[config.mk]
export PLATFORM = ihp-sg13g2
export DESIGN_NAME = uart_byte_rx
export DESIGN_NICKNAME = d
export VERILOG_FILES = /design/src/rtl/uart_byte_rx.sv
export SDC_FILE = /design/constraint.sdc
export NUM_CORES = 1
export LEC_CHECK = 0
export BUFFER_PORTS_ARGS = -buffer_cell sg13g2_buf_2
export CAP_MARGIN = 15
export CORE_MARGIN = 20
export CORE_UTILIZATION = 38
export CTS_CLUSTER_DIAMETER = 120
export CTS_CLUSTER_SIZE = 6
export DETAILED_ROUTE_END_ITERATION = 10
export PLACE_DENSITY = 0.55
export REMOVE_ABC_BUFFERS = 1
export SLEW_MARGIN = 20
export SYNTH_ARGS = -nofsm -noshare
export SYNTH_HDL_FRONTEND = slang
export SYNTH_SLANG_ARGS = --single-unit
[constraint.sdc]
create_clock -name clk -period 1.3 [get_ports clk]
set_input_delay 0.13 -clock clk [delete_from_list [all_inputs] [get_ports clk]]
set_output_delay 0.13 -clock clk [all_outputs]
set_load 0.05 [all_outputs]
[src/rtl/uart_byte_rx.sv]
`timescale 1ns/1ps
// uart_byte_rx
// 8N1 UART receiver. The serial line is double-flopped, a start bit is
// qualified at its mid-point, and each data and stop bit is sampled one
// full bit time after the previous sample, so every sample lands at mid-bit.
// A good stop bit publishes the byte on 'data' with a one-cycle 'valid'
// pulse. A low stop bit gives a one-cycle 'frame_err' pulse instead. The
// receiver then waits for the line to return high before it looks for the
// next start bit.
module uart_byte_rx #(
  parameter int CLKS_PER_BIT = 434
) (
  input  logic       clk,
  input  logic       reset,
  input  logic       rx,
  output logic [7:0] data,
  output logic       valid,
  output logic       frame_err,
  output logic       busy
);

  // Last count of a full bit period, and the count that marks a half bit.
  localparam logic [15:0] LAST_CNT = 16'(CLKS_PER_BIT - 1);
  localparam logic [15:0] MID_CNT  = 16'((CLKS_PER_BIT - 1) / 2);

  typedef enum logic [2:0] {
    ST_IDLE      = 3'd0,
    ST_START     = 3'd1,
    ST_DATA      = 3'd2,
    ST_STOP      = 3'd3,
    ST_WAIT_HIGH = 3'd4
  } state_t;

  // Synchronizer flops. Both reset high so that reset does not look like a
  // start bit.
  logic        rx_meta_r;
  logic        rx_sync_r;
  logic        rx_s;

  // FSM state and datapath registers.
  state_t      state_r;
  logic [15:0] cnt_r;
  logic [2:0]  idx_r;
  logic [7:0]  shift_r;
  logic [7:0]  data_r;
  logic        valid_r;
  logic        ferr_r;
  logic        busy_r;

  // Next-state values computed by the combinational half of the FSM.
  state_t      state_nxt_s;
  logic [15:0] cnt_nxt_s;
  logic [2:0]  idx_nxt_s;
  logic [7:0]  shift_nxt_s;
  logic [7:0]  data_nxt_s;
  logic        valid_nxt_s;
  logic        ferr_nxt_s;

  assign rx_s      = rx_sync_r;
  assign data      = data_r;
  assign valid     = valid_r;
  assign frame_err = ferr_r;
  assign busy      = busy_r;

  // Two-flop synchronizer that brings the asynchronous rx line into the clk domain.
  always_ff @(posedge clk) begin
    if (reset) begin
      rx_meta_r <= 1'b1;
      rx_sync_r <= 1'b1;
    end else begin
      rx_meta_r <= rx;
      rx_sync_r <= rx_meta_r;
    end
  end

  // Next-state, counter, shift-register and output-pulse decode for the receive FSM.
  always_comb begin
    state_nxt_s = state_r;
    cnt_nxt_s   = cnt_r;
    idx_nxt_s   = idx_r;
    shift_nxt_s = shift_r;
    data_nxt_s  = data_r;
    valid_nxt_s = 1'b0;
    ferr_nxt_s  = 1'b0;

    case (state_r)
      ST_IDLE: begin
        cnt_nxt_s = 16'd0;
        if (rx_s == 1'b0) begin
          state_nxt_s = ST_START;
        end else begin
          state_nxt_s = ST_IDLE;
        end
      end

      ST_START: begin
        if (cnt_r == MID_CNT) begin
          cnt_nxt_s = 16'd0;
          if (rx_s == 1'b0) begin
            state_nxt_s = ST_DATA;
            idx_nxt_s   = 3'd0;
          end else begin
            // The line went high again before mid-bit, so this was a glitch.
            state_nxt_s = ST_IDLE;
          end
        end else begin
          cnt_nxt_s = cnt_r + 16'd1;
        end
      end

      ST_DATA: begin
        if (cnt_r == LAST_CNT) begin
          shift_nxt_s[idx_r] = rx_s;
          cnt_nxt_s          = 16'd0;
          idx_nxt_s          = idx_r + 3'd1;
          if (idx_r == 3'd7) begin
            state_nxt_s = ST_STOP;
          end else begin
            state_nxt_s = ST_DATA;
          end
        end else begin
          cnt_nxt_s = cnt_r + 16'd1;
        end
      end

      ST_STOP: begin
        if (cnt_r == LAST_CNT) begin
          cnt_nxt_s = 16'd0;
          if (rx_s == 1'b1) begin
            data_nxt_s  = shift_r;
            valid_nxt_s = 1'b1;
            state_nxt_s = ST_IDLE;
          end else begin
            ferr_nxt_s  = 1'b1;
            state_nxt_s = ST_WAIT_HIGH;
          end
        end else begin
          cnt_nxt_s = cnt_r + 16'd1;
        end
      end

      ST_WAIT_HIGH: begin
        // A low line here is the tail of a broken frame, not a start bit.
        cnt_nxt_s = 16'd0;
        if (rx_s == 1'b1) begin
          state_nxt_s = ST_IDLE;
        end else begin
          state_nxt_s = ST_WAIT_HIGH;
        end
      end

      default: begin
        state_nxt_s = ST_IDLE;
        cnt_nxt_s   = 16'd0;
        idx_nxt_s   = 3'd0;
      end
    endcase
  end

  // State, datapath and registered-output update. Reset overrides any pending pulse.
  always_ff @(posedge clk) begin
    if (reset) begin
      state_r <= ST_IDLE;
      cnt_r   <= 16'd0;
      idx_r   <= 3'd0;
      shift_r <= 8'h00;
      data_r  <= 8'h00;
      valid_r <= 1'b0;
      ferr_r  <= 1'b0;
      busy_r  <= 1'b0;
    end else begin
      state_r <= state_nxt_s;
      cnt_r   <= cnt_nxt_s;
      idx_r   <= idx_nxt_s;
      shift_r <= shift_nxt_s;
      data_r  <= data_nxt_s;
      valid_r <= valid_nxt_s;
      ferr_r  <= ferr_nxt_s;
      busy_r  <= (state_nxt_s != ST_IDLE);
    end
  end

endmodule

; ---- After elaboration in Yosys (flattened, before gate mapping)
; Index checks and enable logic that the tools add are counted.
[word_totals]
elab_cells = 56
reg_bits = 43
[op_classes]
n_reduce_logical = 9
n_bitwise = 3
add_sub_neg = 2
n_lt_le_gt_ge = 2
n_eq_ne = 10
mux = 20
[op_table]
columns = operator, count
row1 = $mux W16, 2
row2 = $pmux W16 S2, 1
row3 = $mux W3, 7
row4 = $add A16 B1 Y16 const B, 1
row5 = $eq A16 B8 Y1 const B, 1
row6 = $eq A16 B9 Y1 const B, 1
row7 = $pmux W3 S5, 1
row8 = $pmux W3 S3, 1
row9 = $bwmux W8, 1
row10 = $eq A3 B2 Y1 const B, 2
row11 = $eq A3 B3 Y1 const B, 2
row12 = $ne A2 B2 Y1 const B, 3
row13 = $reduce_or A3 Y1, 2
row14 = $mux W1, 5
row15 = $lt A3 B4 Y1 const B, 1
row16 = $reduce_and A4 Y1, 1
row17 = $add A3 B1 Y3 const B, 1
row18 = $demux W1 S3, 1
row19 = $eq A3 B1 Y1 const B, 1
row20 = $ge A3 B1 Y1 const B, 1
row21 = $logic_not A3 Y1, 1
row22 = $not A1 Y1, 3
row23 = $reduce_and A3 Y1, 1
row24 = $reduce_bool A3 Y1, 1
row25 = other kinds (4), 4

; ---- Depth between registers and ports, before layout
; Gate-level depths: netlist of run 1.
[depth]
ltp_word = 5
ltp_mapped = 7
depth_no_buf = 5

; ---- Worst setup path after synthesis of run 1
; No wires, ideal clock.
[synth_path]
kind = register to register
startpoint = register cnt_r[0]
endpoint = register cnt_r[15]
path_slack_ns = 0.057
required_time_ns = 1.173
arrival_time_ns = 1.116
n_path_buf = 1
path_stages_with_launch = 7
path_cell_list = dfrbpq_1 -> buf_8 -> nand4_1 -> nor4_2 -> nand3_1 -> or3_1 -> a21oi_1
[synth_between]
elab_chain_len = 3
word_cells_on_any_way = 6
[synth_lines]
columns = element, line_no
row1 = from (decl), 42  ; logic [15:0] cnt_r;
row2 = from (signal assigned), 173  ; cnt_r <= cnt_nxt_s;
row3 = "$add A16 B1 Y16, or another cell as far along", "107, 122, 138"
row4 = $mux W16 (on tied branches), "97, 112, 127"
row5 = $pmux W16 S2 *, 86  ; case (state_r)
; Mark *: on every way between the ends. The rest lies on a longest branch, timed or not.
; A chain may end at the register's enable or synchronous reset.

; ---- Final worst setup path of run 1
[layout_path]
startpoint = register cnt_r[7]
endpoint = register cnt_r[14]
; The elaborated chain is that of the path after synthesis.

==> results.cfg, run 1 <==
[status]
status = complete, no violations

[detailed_routing]
via_per_inst = 5.34
wirelength_um = 5970
route.metal3.wl_um = 2820
wire_per_inst_um = 18.6
vias = 1715
drt-metal2-wl_um = 3090
drc = 0
initialDrtViolationCount = 61
ant_nets = 0
first_pass_iters = 4
wl_metal4_um = 61

[sta]
max_freq_mhz = 822
slew_headroom = 0.889
fin_ws_ps = 83.3
setup_viol = 0
finalCritPeriodShare = 0.936
worstMarginPinSlew_ps = 279
slew_viol_final = 0
fin_skew_ps = 5.36
hold-worst-slack_ps = 61.8
finalHoldViolations = 0
drv_fanout = 0
grt_setup_unrepaired = true
post-route-min-period_ps = 1220

[setup_path]
critPathMaxStageDelay_ps = 200
crit_chain = buf_1 > nand3_1 > nor4_2 > buf_2 > nand4_1 > xor2_1 > nor2_1
end_kind = register
path_buf_inv = 2
cp_slowest_cell = dfrbpq_1
cpLargestDelayFamily = simple AND/OR/NAND/NOR gates
start_kind = register
critPathArrivalTime_ps = 1330
criticalPathCategory = register to register
path_max_fanout = 4
critPathRequiredTime_ps = 1410

[synth]
ys.flop_type = dfrbpq_1
yosys_warnings = 1
synth_largest_area_cell = dfrbpq_1
synth_area_per_cell_sq_um = 16.9
synthTopCellsByCount = 43 x dfrbpq_1, 32 x nand2_1, 26 x nor2_1, 13 x a21oi_1, 13 x nand4_1
ys_seq_area_frac = 0.537
synthDistinctLibCells = 27
synth_area_sq_mm = 0.00392
ys_top_cells_by_area = dfrbpq_1 54%, nand2_1 5.9%, nor2_1 4.8%
ys_seq_elements = 43
synth_most_common_cell = dfrbpq_1
netlist_instances = 232
synth.top_cell.area_share = 0.537

[clock_tree]
numCtsBuffers = 9
cts_tree = built
ctsHoldBuffers = 0
htree_levels = 3
root_buffer = buf_4
cts.path.max_buffers = 2
insertion_delay_ps = 230
cts_sinks = 43
clk_pin_slew_worst_paths_ps = 40

[final_layout]
n_antenna_cell = 0
fin_nets = 321
area_growth_pct = 19.0
fillCellCount = 604
final_util = 0.469
drive_gt1_frac = 0.106

[placed_design]
dp_hpwl_um = 4530
gp_congestion = 0.453
port_buffers = 13
pre_cts_ws_ps = 36.8

[power_and_ir_drop]
p_comb_frac = 0.021
p_int_uw = 2060
power_uw = 2410
power.density_mw_per_mm2 = 516
leakage_uw = 0.343
p_seq_frac = 0.744
switching_power_uw = 344
p_clk_frac = 0.236
ir_drop_uv = 4230
p_sw_frac = 0.143

[worst_hold_path]
min_path_type = input pin to register

[die]
rows = 26
tap_cells = 0
io_pins = 14
start_util = 0.394
die_w_um = 142
die_area_sq_mm = 0.0201
core_area_sq_mm = 0.00995
die_h_um = 142

[flow_run]
cap_violations = 0

[global_routing]
grt_max_degree = 9
grt_pass1_wl_um = 10000
gr-total-overflow = 0
grt_usage = 0.0450
grt_pass1_vias = 1819
antenna_found_initial = 0
metrics by stage:
stage | cell area [sq um] | cells | setup TNS, ps
after floorplan | 4140 | 264 | 0
after global placement | 4470 | 306 | 0
after detailed placement | 4470 | 306 | 0
after CTS | 4630 | 320 | 0
after global routing | 4670 | 321 | -16.0
final | 4670 | 321 | 0
kinds of logic (layout without fill, tap and decap cells):
kind of cell	Yosys count	count (layout)	synth area share
flip-flops	43	43	0.537
XOR/XNOR	14	14	0.0518
multiplexers	8	8	0.0370
AND/OR/NAND/NOR	124	124	0.283
AO/OA/AOI/OAI	23	23	0.0541
other	1	43	0.00185
buffers and inverters	19	66	0.0356
metal layers:
layer	track usage	up-vias	share of wire
Metal4	0	0	0.010
Metal5	0	-	0
Metal2	0.109	746	0.52
Metal3	0.0749	10	0.47
Metal1	-	959	-
layout make-up:
class	instances	area (sq um)	share of cell area
Clock inverter	5	27.2	0.00583
Clock buffer	9	131	0.0280
Tie cell	43	312	0.0668
Sequential cell	43	2110	0.452
Timing Repair Buffer	43	345	0.0738
Multi-Input combinational cell	169	1700	0.363
Inverter	9	49.0	0.0105
final timing paths:
kind / startpoint / end / slack, ps / depth (start not counted)
worst max-delay path: cnt_r[7] / cnt_r[14] / 80 / 7
worst min-delay path: rx / rx_meta_r / 60 / 2
worst max register to register: cnt_r[7] / cnt_r[14] / 80 / 7
worst min register to register: rx_meta_r / rx_s / 290 / 1
cell usage in the layout (no fill, tap or decap), types with 2 or more instances in the layout:
| cell type | instances |
|---|---|
| a22oi_1 | 2 |
| nand2_1 | 32 |
| xnor2_1 | 6 |
| or2_1 | 4 |
| nand4_1 | 13 |
| buf_1 | 25 |
| xor2_1 | 8 |
| and2_1 | 3 |
| and3_1 | 2 |
| nor2_1 | 26 |
| o21ai_1 | 8 |
| a21oi_1 | 13 |
| tiehi | 43 |
| nor3_1 | 7 |
| and4_1 | 2 |
| mux2_1 | 8 |
| nor4_2 | 2 |
| nor4_1 | 6 |
| nand2b_1 | 4 |
| inv_1 | 14 |
| nand3_1 | 9 |
| dfrbpq_1 | 42 |
| buf_2 | 18 |
| nor3_2 | 2 |
| or3_1 | 2 |
| nor2b_1 | 7 |
| buf_4 | 9 |
power groups by stage:
stage / registers, uW / clock network, uW / logic, uW
finish: 1790 / 568 / 49.9
global route: 1790 / 648 / 57.8
CTS: 1790 / 590 / 48.9
detailed placement: 1810 / 0 / 48.8
floorplan: 1820 / 0 / 27.9
global placement: 1810 / 0 / 48.7
sequential cells by signal (all words and copies together) (netlist names):
name / count
data: 8
frame_err: 1
state_r: 3
shift_r: 8
cnt_r: 16
busy: 1
rx_meta_r: 1
idx_r: 3
valid: 1
rx_s: 1
timing repair:
| item | in CTS | in global routing |
|---|---|---|
| gates resized for setup | 0 | 8 |
| setup buffers | 0 | 1 |
| endpoints found under the setup margin | 0 | 27 |
No activity file was read; power rests on OpenSTA's default activity.
==> run 2: changes to the inputs <==
--- a/config.mk
+++ b/config.mk
@@ -5,14 +5,14 @@
 export SDC_FILE = /design/constraint.sdc
 export NUM_CORES = 1
 export LEC_CHECK = 0
-export BUFFER_PORTS_ARGS = -buffer_cell sg13g2_buf_2
 export CAP_MARGIN = 15
 export CORE_MARGIN = 20
 export CORE_UTILIZATION = 38
 export CTS_CLUSTER_DIAMETER = 120
 export CTS_CLUSTER_SIZE = 6
 export DETAILED_ROUTE_END_ITERATION = 10
-export PLACE_DENSITY = 0.55
+export DONT_BUFFER_PORTS = 1
+export PLACE_DENSITY = 0.53
 export REMOVE_ABC_BUFFERS = 1
 export SLEW_MARGIN = 20
 export SYNTH_ARGS = -nofsm -noshare
==> run 2 against run 1 <==
  * Combinational power fell by 5.8%
  * Die area is the same
  * Sequential cell count did not move
  * Design area shrank 0.35%
  * Critical path depth shrank 1
  * Critical endpoint is now busy
==> results.cfg, run 2 (synthesis results as in run 1) <==
[status]
status = complete, no violations

[sta]
fin_skew_ps = 6.50
finalHoldViolations = 0
setup-tns-final_ps = 0
post-route-min-period_ps = 1220
slew_viol_final = 0
fin_ws_ps = 81.9
setup_viol = 0
finalCritPeriodShare = 0.937
max_freq_mhz = 821
grt_setup_unrepaired = false
slew_headroom = 0.891
drv_fanout = 0
worstMarginPinSlew_ps = 273

[detailed_routing]
vias = 1702
wire_per_inst_um = 20.2
via_per_inst = 5.44
drc = 0
wirelength_um = 6320
route.metal3.wl_um = 2980
first_pass_iters = 4
ant_nets = 0
drt-metal2-wl_um = 3260
wl_metal4_um = 79
initialDrtViolationCount = 34

[power_and_ir_drop]
p_clk_frac = 0.236
switching_power_uw = 341
p_seq_frac = 0.745
ir_drop_uv = 3930
leakage_uw = 0.339
power_uw = 2410
p_comb_frac = 0.020
p_int_uw = 2070
power.density_mw_per_mm2 = 517
p_sw_frac = 0.142

[final_layout]
fillCellCount = 627
largest_reg_flops = 16
regArea_sq_mm = 0.00211
multi_input_area_sq_mm = 0.00173
area_growth_pct = 18.6
final_common_cell = tiehi
fin_nets = 313
drive_gt1_frac = 0.0831
regMostFlops = cnt_r
n_antenna_cell = 0
final_cell_mix = 43 x tiehi, 42 x dfrbpq_1, 32 x nand2_1, 27 x buf_1, 26 x nor2_1

[setup_path]
end_kind = register
start_kind = register
criticalPathCategory = register to register
critPathArrivalTime_ps = 1330
critPathRequiredTime_ps = 1410
path_max_fanout = 4

[global_routing]
antenna_found_initial = 0
grt_usage = 0.0451
grt_pass1_wl_um = 9990
gr-total-overflow = 0
grt_max_degree = 16
grt_pass1_vias = 1729

[clock_tree]
htree_levels = 3
clk_pin_slew_worst_paths_ps = 40
insertion_delay_ps = 230
cts_sinks = 43
cts.path.max_buffers = 2
cts_tree = built
root_buffer = buf_4
numCtsBuffers = 9

[die]
io_pins = 14
start_util = 0.394
tap_cells = 0
rows = 26
die_h_um = 142
core_area_sq_mm = 0.00995
die_area_sq_mm = 0.0201
die_w_um = 142

[placed_design]
gp_congestion = 0.455
dp_hpwl_um = 4570
pre_cts_ws_ps = 34.9
port_buffers = 0

[flow_run]
cap_violations = 0

[worst_hold_path]
min_path_type = input pin to register
-- run 2: changes by cell type in the layout (fill, tap and decap cells not counted), sizes merged --
cell         previous run  this run
buf                    52        41
dlygate4sd3             0         3
-- run 2: through the flow --
stage | instance area, sq um | hold WS [ps] | instances | util
floorplan | 4140 | 183 | 264 | -
global placement | 4320 | 191 | 289 | 0.434
detailed placement | 4320 | 193 | 289 | 0.434
CTS | 4510 | 3.72 | 305 | 0.453
global route | 4650 | 34.6 | 313 | 0.467
finish | 4650 | 50.7 | 313 | 0.467
-- run 2: path summary, 6_finish.rpt --
kind,slack (ps),to,start,cells past startpoint
max,80,busy,cnt_r[4],6
min,50,shift_r[7],reset,2
max reg2reg,80,busy,cnt_r[4],6
min reg2reg,290,rx_s,rx_meta_r,1
-- run 2: critical path: stages, from the launching register on --
cell and delay, ps:
dfrbpq_1 210, and4_1 190, nand4_1 160, buf_2 130
or4_1 210, a21oi_2 100, or3_1 100
-- run 2: area by class of cell --
cell class,instances,area share
Sequential cell,43,0.453
Multi-Input combinational cell,169,0.373
Tie cell,43,0.0671
Timing Repair Buffer,35,0.0624
Clock buffer,9,0.0281
Inverter,9,0.0105
Clock inverter,5,0.00585
-- run 2: power groups by stage --
stage          registers, uW  clock network, uW  logic (uW)
2_1_floorplan           1820                  0        27.9
3_3_place_gp            1820                  0        35.9
3_5_place_dp            1820                  0        36.1
4_1_cts                 1790                592        42.3
5_1_grt                 1790                653        54.0
6_report                1790                568        47.0
-- run 2: routing by layer --
metal / part of all wire / up-vias / GRT usage
Metal1: - / 948 / -
Metal2: 0.52 / 744 / 0.106
Metal3: 0.47 / 10 / 0.0772
Metal4: 0.012 / 0 / 0
Metal5: 0 / - / 0
-- run 2: timing repair --
action                     CTS  global route
setup endpoints to repair    0            30
resized for setup            0            13
hold endpoints to repair    10             2
hold buffers                 2             1
setup buffers                0             6
